[config.mk]
export PLATFORM = asap7
export DESIGN_NAME = imem_loader
export DESIGN_NICKNAME = d
export VERILOG_FILES = /design/src/rtl/imem_loader.sv
export SDC_FILE = /design/constraint.sdc
export NUM_CORES = 1
export LEC_CHECK = 0
export BUFFER_PORTS_ARGS = -buffer_cell BUFx2_ASAP7_75t_R
export CORE_MARGIN = 0.75
export CORE_UTILIZATION = 30
export CORNER = TC
export DETAILED_ROUTE_END_ITERATION = 7
export PLACE_DENSITY = 0.49
export SYNTH_ARGS = -nofsm -noshare
export SYNTH_HDL_FRONTEND = slang
export SYNTH_SLANG_ARGS = --single-unit
[constraint.sdc]
# times in ps, capacitances in fF
create_clock -name clk -period 322 [get_ports clk]
set_input_delay 32.2 -clock clk [delete_from_list [all_inputs] [get_ports clk]]
set_output_delay 32.2 -clock clk [all_outputs]
set_load 2 [all_outputs]
[src/rtl/imem_loader.sv]
// Streams a program image into instruction memory and holds the core in reset until it is loaded.
// Optional trailer checksum verification is compiled in with `define IMEM_LOADER_CHECKSUM_EN.
module imem_loader #(
    parameter int unsigned DATA_WIDTH = 32,
    parameter int unsigned DATA_BYTES = 4,
    parameter int unsigned ADDR_WIDTH = 10
) (
    input  logic                    clk,
    input  logic                    rst,
    input  logic                    start_i,
    input  logic [ADDR_WIDTH:0]     len_i,
    input  logic                    s_valid_i,
    input  logic [DATA_WIDTH-1:0]   s_data_i,
    output logic                    s_ready_o,
    output logic [DATA_WIDTH-1:0]   wdata_o,
    output logic [ADDR_WIDTH-1:0]   waddr_o,
    output logic [DATA_BYTES-1:0]   wen_o,
    output logic                    core_rst_o,
    output logic                    done_o,
    output logic                    err_o,
    output logic [ADDR_WIDTH:0]     words_o
);

    localparam int unsigned LW = ADDR_WIDTH + 1;
    localparam logic [LW-1:0] MAX_LEN = LW'(1) << ADDR_WIDTH;

    typedef enum logic [2:0] {
        S_IDLE,
        S_LOAD,
`ifdef IMEM_LOADER_CHECKSUM_EN
        S_CHECK,
`endif
        S_RUN,
        S_ERR
    } state_t;

    state_t          state;
    state_t          state_next;
    logic [LW-1:0]   len_q;
    logic            hs;
    logic            len_ok;
    logic            last_word;
    logic            load_go;
    logic            wen_d;
    logic            ready_d;
    logic            core_rst_d;
    logic            done_d;
    logic            err_d;

`ifdef IMEM_LOADER_CHECKSUM_EN
    logic [DATA_WIDTH-1:0] csum;
    logic                  trailer_ok;
    assign trailer_ok = (s_data_i == csum);
`endif

    assign hs        = s_valid_i & s_ready_o;
    assign len_ok    = (len_i != '0) && (len_i <= MAX_LEN);
    assign last_word = ((words_o + LW'(1)) == len_q);

    // State register
    always_ff @(posedge clk) begin
        if (rst) begin
            state <= S_IDLE;
        end else begin
            state <= state_next;
        end
    end

    // Next-state logic
    always_comb begin
        state_next = state;
        case (state)
            S_IDLE, S_RUN, S_ERR: begin
                if (start_i) begin
                    state_next = len_ok ? S_LOAD : S_ERR;
                end
            end
            S_LOAD: begin
                if (hs && last_word) begin
`ifdef IMEM_LOADER_CHECKSUM_EN
                    state_next = S_CHECK;
`else
                    state_next = S_RUN;
`endif
                end
            end
`ifdef IMEM_LOADER_CHECKSUM_EN
            S_CHECK: begin
                if (hs) begin
                    state_next = trailer_ok ? S_RUN : S_ERR;
                end
            end
`endif
            default: state_next = S_IDLE;
        endcase
    end

    // Output decode; the core is released only one edge after RUN is entered
    always_comb begin
        wen_d      = hs && (state == S_LOAD);
        load_go    = (state_next == S_LOAD) && (state != S_LOAD);
        ready_d    = (state_next == S_LOAD);
`ifdef IMEM_LOADER_CHECKSUM_EN
        ready_d    = ready_d || (state_next == S_CHECK);
`endif
        core_rst_d = !((state == S_RUN) && (state_next == S_RUN));
        done_d     = !core_rst_d;
        err_d      = (state_next == S_ERR);
    end

    // Registered outputs and datapath
    always_ff @(posedge clk) begin
        if (rst) begin
            s_ready_o  <= 1'b0;
            wdata_o    <= '0;
            waddr_o    <= '0;
            wen_o      <= '0;
            core_rst_o <= 1'b1;
            done_o     <= 1'b0;
            err_o      <= 1'b0;
            words_o    <= '0;
            len_q      <= '0;
        end else begin
            s_ready_o  <= ready_d;
            core_rst_o <= core_rst_d;
            done_o     <= done_d;
            err_o      <= err_d;
            wen_o      <= {DATA_BYTES{wen_d}};
            if (wen_d) begin
                wdata_o <= s_data_i;
                waddr_o <= words_o[ADDR_WIDTH-1:0];
            end
            if (load_go) begin
                len_q   <= len_i;
                words_o <= '0;
            end else if (wen_d && (words_o != len_q)) begin
                words_o <= words_o + LW'(1);
            end
        end
    end

`ifdef IMEM_LOADER_CHECKSUM_EN
    // Rotate-left-by-one then XOR running checksum over accepted image words
    always_ff @(posedge clk) begin
        if (rst) begin
            csum <= '0;
        end else if (load_go) begin
            csum <= '0;
        end else if (wen_d) begin
            csum <= {csum[DATA_WIDTH-2:0], csum[DATA_WIDTH-1]} ^ s_data_i;
        end
    end
`endif

endmodule

After elaboration in Yosys (flattened, before gate mapping)
Index checks and enable logic that the tools add are counted.
{"block": "classes", "addsub": 1, "magnitude_cmp": 1, "n_eq_ne": 9, "n_mux": 4, "n_bitwise": 1, "n_reduce_logical": 11}
{"op": "$eq A3 B2 Y1 const B", "count": 4}
{"op": "$add A11 B1 Y11 const B", "count": 1}
{"op": "$eq A11 B11 Y1", "count": 1}
{"op": "$le A11 B11 Y1 const B", "count": 1}
{"op": "$ne A11 B11 Y1", "count": 1}
{"op": "$reduce_bool A11 Y1", "count": 1}
{"op": "$eq A3 B1 Y1 const B", "count": 2}
{"op": "$logic_and A1 B1 Y1", "count": 6}
{"op": "$mux W3", "count": 2}
{"op": "$pmux W3 S2", "count": 1}
{"op": "$logic_not A3 Y1", "count": 1}
{"op": "$ne A3 B1 Y1 const B", "count": 1}
{"op": "$reduce_or A3 Y1", "count": 1}
{"op": "$mux W2", "count": 1}
{"op": "$reduce_or A2 Y1", "count": 1}
{"op": "$and A1 B1 Y1", "count": 1}
{"op": "$logic_not A1 Y1", "count": 1}
{"block": "word_totals", "ff_bits": 72, "output_inout_bits": 61, "word_cells": 37}

Depth between registers and ports, before layout
Gate-level depths: netlist of run 1.
{"block": "depth", "depth_word": 8, "depth_mapped": 8, "ltp_nobuf": 6}

Worst setup path before layout of run 1
Ideal clock, no wire load.
{"block": "synth_timing", "kind": "register to register", "start": "register words_o[2]", "end": "register state[1]", "setup_ps": 17.7, "t_arrival_ps": 268.6, "required_ps": 304.3, "slack_ps": 35.7, "path_stages_with_launch": 8, "n_path_buf": 1, "cell_sequence": "DFFHQNx1 OR4x1 BUFx6f OR3x1 AOI22x1 AND5x2 AND3x1 OA21x2"}
{"block": "synth_between", "elab_chain_len": 5}
{"element": "start, declared", "line_no": "21", "text": "output logic [ADDR_WIDTH:0] words_o"}
{"element": "start signal, assigned", "line_no": "137", "text": "words_o <= words_o + LW'(1);"}
{"element": "$add A11 B1 Y11", "line_no": "58", "text": "assign last_word = ((words_o + LW'(1)) == len_q);"}
{"element": "$eq A11 B11 Y1", "line_no": "58"}
{"element": "$logic_and A1 B1 Y1", "line_no": "79", "text": "if (hs && last_word) begin"}
{"element": "$mux W3", "line_no": "79"}
{"element": "$pmux W3 S2", "line_no": "72", "text": "case (state)"}
{"element": "end signal, assigned", "line_no": "65", "text": "state <= state_next;"}
{"element": "end, declared", "line_no": "37", "text": "state_t state;"}
No other way between the ends.
A chain may end at the register's enable or synchronous reset.

Worst setup path in the final report of run 1
{"block": "layout_timing", "start": "register words_o[4]", "end": "register words_o[3]"}
{"block": "layout_between", "elab_chain_len": 8}
{"element": "$add A11 B1 Y11", "line_no": "58"}
{"element": "$eq A11 B11 Y1", "line_no": "58"}
{"element": "$logic_and A1 B1 Y1", "line_no": "79"}
{"element": "$mux W3", "line_no": "79"}
{"element": "$pmux W3 S2", "line_no": "72"}
{"element": "$eq A3 B1 Y1", "line_no": "101", "text": "load_go = (state_next == S_LOAD) && (state != S_LOAD);"}
{"element": "$logic_and A1 B1 Y1", "line_no": "101"}
{"element": "$reduce_or A2 Y1 (no source line)"}
Several ways; a longest one is shown, not always the timed one.

==> results.cfg, run 1 <==
[outcome]
outcome = finished, final reports clean

[power_and_ir_drop]
p_seq_share_pct = 50.8
switching_share_pct = 23.2
p_comb_share_pct = 12.6
p_int_mw = 0.419
switching_power_mw = 0.127
p_leak_nw = 60.9
power_mw = 0.546
p_clk_share_pct = 36.7
powerDensity_nw_per_um2 = 9030
vdd_drop_max_mv = 1.97

[sta]
worstMarginPinSlew_ps = 101
hold_violations = 0
rsz0062_at_grt = false
fin_skew_ps = 3.50
min_period_ps = 291
fmax_mhz = 3440
slew_headroom_pct = 68.5
finalSetupViolCount = 0
drv_slew = 0
setup_tns_ps = 0
timing.final.crit_share_pct = 90.3

[logic_synthesis]
synth-xor-area-share_pct = 7.41
synth_cell_types = 32
async_flop_share_pct = 0
synthSimpleGateAreaFrac_pct = 21.0
ys_top_cells_by_area = DFFHQNx1 (43%), OA211x2 (13%), OR2x2 (6.7%), INVx1 (6.4%), XNOR2x2 (6.4%)
synthFlopType = DFFHQNx1
syn-num-nets = 414
ys_seq_area_share_pct = 43.1
synth_top_area_share_pct = 43.1
netlist_instances = 367
yosysWarnings = 1
synth_area_per_cell_um2 = 0.131
synth_compound_area_share_pct = 17.3
syn-cell-area_um2 = 48.0
yosysTopAreaCell = DFFHQNx1
synth_comb_area_leader = simple AND/OR/NAND/NOR gates
synth_seq_cells = 71
synth_adder_area_share_pct = 0

[clock_network]
clock_latency_ps = 63
postCtsResizedCells = 0
clock_sinks = 71
cts_tree = done
cts-root-buf = BUFx4
clkSlewWorstSetupHoldPaths_ps = 22
ctsLongestPathBuffers = 2
ctsHtreeMaxLevel = 3
numCtsBuffers = 9

[min_path]
hold_path_class = input pin to register
holdPathStages = 2

[setup_path]
cp.arrival_ps = 350
slowest_delay_ps = 86
path_class = register to register
worstSetupEndpointType = register
worstSetupStartpointType = register
cp_cell_sequence = XNOR2x2 > AND4x1 > AO31x2 > OR2x2 > XNOR2x2 > AND2x2
path_max_fanout = 11
required_ps = 382
path_common_cell = XNOR2x2
r2r_cells = 6
critPathSlowestCell = DFFHQNx1

[placed_design]
portBuffers = 107
place.gp.congestion = 0.547
post-dp-hpwl_um = 721

[drt]
drc = 0
wl_per_cell_um = 1.67
routed_wirelength_um = 971
first_pass_iters = 3
viasPerCell = 5.84
route.m4.wl_um = 79
drtIter0Drc = 51
num_vias = 3396
dr_wl_m3_um = 417
routedLengthm2_um = 423
ant_nets = 0

[global_routing]
grt-busiest-layer = M2
m2_usage_pct = 14.2
grt_overflow_total = 0
grt_max_degree = 52
grt_pass1_wl_um = 1510
first_global_vias = 3176
gr-usage-all-layers_pct = 6.13
grt_use_m3_pct = 10.9
use_m4_pct = 2.27

[flow_run]
cap_viol_max_count = 0

[final_layout]
area_growth_pct = 25.9
final_cell_mix = BUFx2 (123), DFFHQNx1 (71), INVx1 (70)
diodes = 0
final_common_cell = BUFx2
n_fill_cell = 784
nets = 532
layout-drive-gt1-share_pct = 57.1

[floorplan]
rows = 46
initial_core_util_pct = 30.6
coreArea_um2 = 157
die_height_um = 14.1
pin_count = 108
die_width_um = 14.1
dieArea_um2 = 200
routing by layer:
metal / up-vias / part of all wire, %
M1: 1419 / -
M4: 61 / 8.1
M3: 154 / 43
M5: 0 / 5.1
M6: 0 / 0
M7: - / 0
M2: 1762 / 44
sequential cells by signal, indices dropped and copies added, names as in the netlist:
register    cells
state           2
len_q          11
wen_o           1
wdata_o        32
s_ready_o       1
waddr_o        10
done_o          1
core_rst_o      1
words_o        11
err_o           1
power by group through the flow:
stage                     combinational (mW)  clock (mW)  sequential, mW
after floorplan                       0.0466           0           0.287
after global placement                0.0663           0           0.288
after detailed placement              0.0664           0           0.288
after CTS                             0.0690       0.206           0.277
after global routing                  0.0725       0.214           0.277
final                                 0.0685       0.200           0.277
layout make-up:
cell class | count | area, um2 | share of cell area [%]
clock buffer | 15 | 1.90 | 3.14
clock inverter | 1 | 0.0729 | 0.121
inverter | 71 | 3.12 | 5.16
multi-input combinational | 199 | 21.9 | 36.3
sequential | 71 | 20.7 | 34.3
tap | 92 | 2.68 | 4.44
timing repair buffer | 133 | 10.0 | 16.6
worst max-delay path: cells and delay by family (launching register included):
| kind | cells | cell delay [ps] |
|---|---|---|
| AND/OR/NAND/NOR | 3 | 82 |
| flip-flops | 1 | 86 |
| XOR/XNOR | 2 | 76 |
| AO/OA/AOI/OAI | 1 | 41 |
worst paths after layout:
kind | from | end | slack (ps)
setup / recovery | words_o[4] | words_o[3] | 31
hold / removal | rst | core_rst_o | 9
setup reg to reg | words_o[4] | words_o[3] | 31
hold reg to reg | waddr_o[3] | waddr_o[3] | 75
timing repair:
action                    in CTS  in global routing
hold buffers                  12                  1
hold endpoints to repair      11                  1
setup buffers                  0                  0
metrics by stage:
step / setup WS (ps) / utilization, % / instances / cell area (um2) / hold slack [ps]
after floorplan: 35.7 / - / 367 / 48.0 / 44.0
after global placement: 33.9 / 36.6 / 553 / 57.5 / 66.7
after detailed placement: 31.7 / 36.6 / 553 / 57.5 / 67.8
after CTS: 32.9 / 38.5 / 581 / 60.3 / 0.824
after global routing: 25.9 / 38.5 / 582 / 60.4 / 6.45
final: 31.4 / 38.5 / 582 / 60.4 / 8.89
synth_stat cells, types with 2 or more instances:
master    instances
OAI21x1           5
NOR2x2            2
XNOR2x2          19
AND3x1           10
BUFx6f            3
OR4x1             9
INVx1            70
OA21x2            2
OR2x2            37
AO21x1            3
BUFx2            18
XNOR2x1           2
NAND2x1          23
AND4x1            2
OR3x1            10
OA211x2          54
AO31x2            2
BUFx3             4
AND2x2            9
DFFHQNx1         71
logic make-up after synthesis:
group           Yosys count
flops                    71
simple gates            108
compound gates           69
buf+inv                  97
xor+xnor                 22
(Power assumes the default switching activity.)
==> run 2: changes to the inputs <==
BUFFER_PORTS_ARGS = -buffer_cell BUFx3_ASAP7_75t_R   (was -buffer_cell BUFx2_ASAP7_75t_R)
==> run 2 against run 1 <==
- hold slack got worse by 4.3 ps
- design area increased by 2.4%
- routed wire length up 2.6%
- sequential power barely moved
- global-route usage up 0.22 points
- die area unchanged
- register-to-register slack worse by 3 ps
- combinational power up 8.2%
- sequential share of layout area down 0.81 points
- first-iteration DRC count grew 100%
- flip-flop and latch count is the same
- clock skew rose by 0.26 ps
- critical path type unchanged
==> results.cfg, run 2 (synthesis gave the netlist of run 1 again) <==
[setup_path]
cp_cell_sequence = XNOR2x2 > AND4x1 > AO31x2 > OR3x1 > XNOR2x1 > AND2x2
critPathBufInv = 0
critPathSlowestCell = DFFHQNx1
slowest_delay_ps = 86
path_class = register to register
cp.arrival_ps = 345
path_max_fanout = 11
worstSetupEndpointType = register
required_ps = 373
cpLargestDelayFamily = flip-flops
worstSetupStartpointType = register

[drt]
wl_per_cell_um = 1.71
routed_wirelength_um = 996
drtIter0Drc = 103
ant_nets = 0
viasPerCell = 5.90
drc = 0
first_pass_iters = 2
routedLengthm2_um = 452
route.m4.wl_um = 79
dr_wl_m3_um = 415
highest_layer = M5
num_vias = 3435

[sta]
worstMarginPinSlew_ps = 93.9
rsz0062_at_grt = false
fmax_mhz = 3400
drv_slew = 0
hold_violations = 0
fin_skew_ps = 3.76
hold_slack_ps = 4.56
slew_headroom_pct = 70.6
fin_ws_ps = 28.1
min_period_ps = 294
setup_tns_ps = 0
finalSetupViolCount = 0
timing.final.crit_share_pct = 91.3

[floorplan]
dieArea_um2 = 200
die_width_um = 14.1
die_height_um = 14.1
rows = 46
initial_core_util_pct = 30.6
pin_count = 108
coreArea_um2 = 157

[flow_run]
cap_viol_max_count = 0

[global_routing]
grt_overflow_total = 0
first_global_vias = 3222
gr-usage-all-layers_pct = 6.34
grt_pass1_wl_um = 1580
grt_max_degree = 52

[placed_design]
portBuffers = 107
pre_cts_ws_ps = 28.9
post-dp-hpwl_um = 736
place.gp.congestion = 0.563
place_inst = 553

[final_layout]
diodes = 0
largest-register = wdata_o
layout-drive-gt1-share_pct = 57.1
final_common_cell = BUFx3
utilization_pct = 39.4
final_cell_mix = BUFx3 (118), DFFHQNx1 (71), INVx1 (70)
nets = 532
largestRegisters = wdata_o: 32 flops, len_q: 11 flops, words_o: 11 flops
area_growth_pct = 29.0
largest_reg_flops = 32
final_cells = 582
n_fill_cell = 807

[power_and_ir_drop]
p_leak_nw = 66.2
vdd_drop_max_mv = 2.24
powerDensity_nw_per_um2 = 8780

[clock_network]
postCtsResizedCells = 0
numCtsBuffers = 9
clkSlewWorstSetupHoldPaths_ps = 22
ctsLongestPathBuffers = 2
ctsHtreeMaxLevel = 3
cts-root-buf = BUFx4
clock_sinks = 71
cts_tree = done
clock_latency_ps = 63

[min_path]
hold_path_class = input pin to register

[outcome]
outcome = finished, final reports clean
-- run 2: cell count changes in the layout (fill, tap and decap cells not counted) --
cell    before  now
BUFx10       1    3
BUFx24       1    0
BUFx2      123   15
BUFx3       11  118
-- run 2: where the power goes --
group,internal (mW),switching (mW)
clock network,0.102,0.0902
logic,0.0425,0.0316
registers,0.272,0.00511
total,0.416,0.127
-- run 2: stage by stage --
stage / power (mW) / cell area (um2)
floorplan: 0.334 / 48.0
CTS: 0.550 / 61.9
finish: 0.543 / 61.9
global route: 0.562 / 61.9
detailed placement: 0.360 / 59.1
global placement: 0.360 / 59.1
-- run 2: metal layers --
metal | global-route usage [%] | vias up
M1 | - | 1419
M2 | 15.4 | 1776
M3 | 11.0 | 180
M4 | 2.10 | 60
M5 | 2.88 | 0
M6 | 0 | 0
M7 | 0 | -
-- run 2: worst reg2reg max path, delay by kind of cell, from the launching register on --
family           cells  stage delay, ps
XOR/XNOR             2              67
flip-flops           1              86
AO/OA/AOI/OAI        1              41
AND/OR/NAND/NOR      3              88
-- run 2: what timing repair did --
| item | CTS | global route |
|---|---|---|
| endpoints found under the hold margin | 12 | 0 |
| hold buffers | 13 | 0 |
| setup buffers | 0 | 0 |
-- run 2: worst paths after layout --
path	from	to	slack, ps	cells after the start
setup / recovery	words_o[4]	words_o[10]	28	6
hold / removal	rst	core_rst_o	5	2
setup reg to reg	words_o[4]	words_o[10]	28	6
hold reg to reg	wdata_o[31]	wdata_o[31]	76	2
-- run 2: final cells by class --
class	instances	area (um2)	area share (%)
Multi-Input combinational cell	199	21.9	35.5
Sequential cell	71	20.7	33.5
Timing Repair Buffer	133	11.6	18.7
Inverter	71	3.12	5.04
Tap cell	92	2.68	4.34
Clock buffer	15	1.79	2.90
Clock inverter	1	0.0729	0.118
==> run 3: changes to the inputs <==
CTS_BUF_LIST = BUFx8_ASAP7_75t_R   (was unset)
==> run 3 against run 2 <==
- sequential power barely moved
- critical path depth stayed put
- global-route usage barely moved
- power up 2.1%
- clock skew fell by 0.54 ps
- first-iteration DRC count decreased by 21%
- routed wire length up 0.10%
- flip-flop and latch count unchanged
- combinational power shrank 3.4%
- critical endpoint unchanged
- largest power group unchanged
==> results.cfg, run 3 (synthesis gave the netlist of run 1 again) <==
[floorplan]
dieArea_um2 = 200
rows = 46
die_height_um = 14.1
pin_count = 108
die_width_um = 14.1
initial_core_util_pct = 30.6
coreArea_um2 = 157

[clock_network]
ctsHtreeMaxLevel = 3
holdBufCountCts = 0
numCtsBuffers = 9
clock_latency_ps = 53
clock_sinks = 71
clkSlewWorstSetupHoldPaths_ps = 15
post_cts.repair.setup_buffers = 0
cts-root-buf = BUFx8
cts_tree = done
postCtsResizedCells = 0
ctsLongestPathBuffers = 2

[drt]
viasPerCell = 5.89
routedLengthm2_um = 449
drtIter0Drc = 81
drc = 0
first_pass_iters = 2
ant_nets = 0
wl_per_cell_um = 1.75
num_vias = 3349
dr_wl_m3_um = 418
highest_layer = M5
route.m4.wl_um = 80
routed_wirelength_um = 997

[sta]
fin_skew_ps = 3.22
setup_tns_ps = 0
drv_slew = 0
hold_slack_ps = 5.60
timing.final.crit_share_pct = 90.4
worstMarginPinSlew_ps = 94.2
fmax_mhz = 3430
hold_violations = 0
min_period_ps = 291
slew_headroom_pct = 70.6
rsz0062_at_grt = false
finalSetupViolCount = 0

[power_and_ir_drop]
p_leak_nw = 65.5
powerDensity_nw_per_um2 = 9070
p_comb_share_pct = 12.9
p_clk_share_pct = 36.6
p_seq_share_pct = 50.4
p_int_mw = 0.425
switching_share_pct = 23.4
power_mw = 0.555
switching_power_mw = 0.130
vdd_drop_max_mv = 1.91

[setup_path]
path_class = register to register
worstSetupEndpointType = register
path_max_fanout = 11
cpLargestDelayFamily = simple AND/OR/NAND/NOR gates
required_ps = 363
cp.arrival_ps = 333
critPathBufInv = 0
cp_cell_sequence = XNOR2x2 > AND4x1 > AO31x2 > OR3x1 > XNOR2x1 > AND2x2
slowest_delay_ps = 84
critPathSlowestCell = DFFHQNx1
worstSetupStartpointType = register

[final_layout]
area_growth_pct = 27.4
final_cells = 569
diodes = 0
largest_reg_flops = 32
layout-drive-gt1-share_pct = 55.6
utilization_pct = 39.0
largest-register = wdata_o
largestRegisters = wdata_o: 32 flops, len_q: 11 flops, words_o: 11 flops
nets = 519
final_common_cell = BUFx3
final_cell_mix = BUFx3 (118), INVx1 (72), DFFHQNx1 (71)

[placed_design]
place_inst = 553
post-dp-hpwl_um = 736
portBuffers = 107
place.gp.congestion = 0.563

[global_routing]
gr-usage-all-layers_pct = 6.34
grt_overflow_total = 0
grt_max_degree = 52
grt_pass1_wl_um = 1570
first_global_vias = 3169

[flow_run]
cap_viol_max_count = 0

[outcome]
outcome = finished, final reports clean

[min_path]
hold_path_class = input pin to register
## run 3: changes by cell type in the layout (fill, tap and decap cells not counted), moves of 2 or more
cell and change:
BUFx2 -15, BUFx8 +10, BUFx4 -9, BUFx10 -3, INVx2 +3, INVx1 +2
## run 3: through the flow
step	worst slack (ps)	cell area (um2)
after CTS	30.9	61.1
after detailed placement	28.9	59.1
after global routing	22.8	61.1
after global placement	30.3	59.1
final	30.8	61.1
after floorplan	35.7	48.0
## run 3: worst min-delay path, cell delays in order
cell and delay (ps):
BUFx3 14, OR4x1 18, INVx1 8
## run 3: final cells by class
class                   count  area, um2
fillers                   807       95.8
multi-input cells         199       21.9
flip-flops and latches     71       20.7
repair buffers            120       10.6
inverters                  71       3.12
well taps                  92       2.68
clock buffers              10       1.75
clock inverters             6      0.335
## run 3: final timing paths
check	startpoint	to	slack (ps)	cells past startpoint
max reg2reg	words_o[4]	words_o[10]	31	6
min	start_i	done_o	6	3
min reg2reg	wdata_o[31]	wdata_o[31]	76	2
max	words_o[4]	words_o[10]	31	6
## run 3: per-layer routing
layer  up-vias  global-route usage, %
M1        1393                      -
M2        1727                   15.0
M3         168                   10.9
M4          61                   2.43
M5           0                   2.94
M6           0                      0
M7           -                      0
## run 3: power groups by stage
stage                     clock network, mW  registers [mW]  logic, mW
after CTS                             0.210           0.280     0.0723
after detailed placement                  0           0.288     0.0721
after floorplan                           0           0.287     0.0466
after global routing                  0.218           0.280     0.0753
after global placement                    0           0.288     0.0719
final                                 0.203           0.280     0.0716
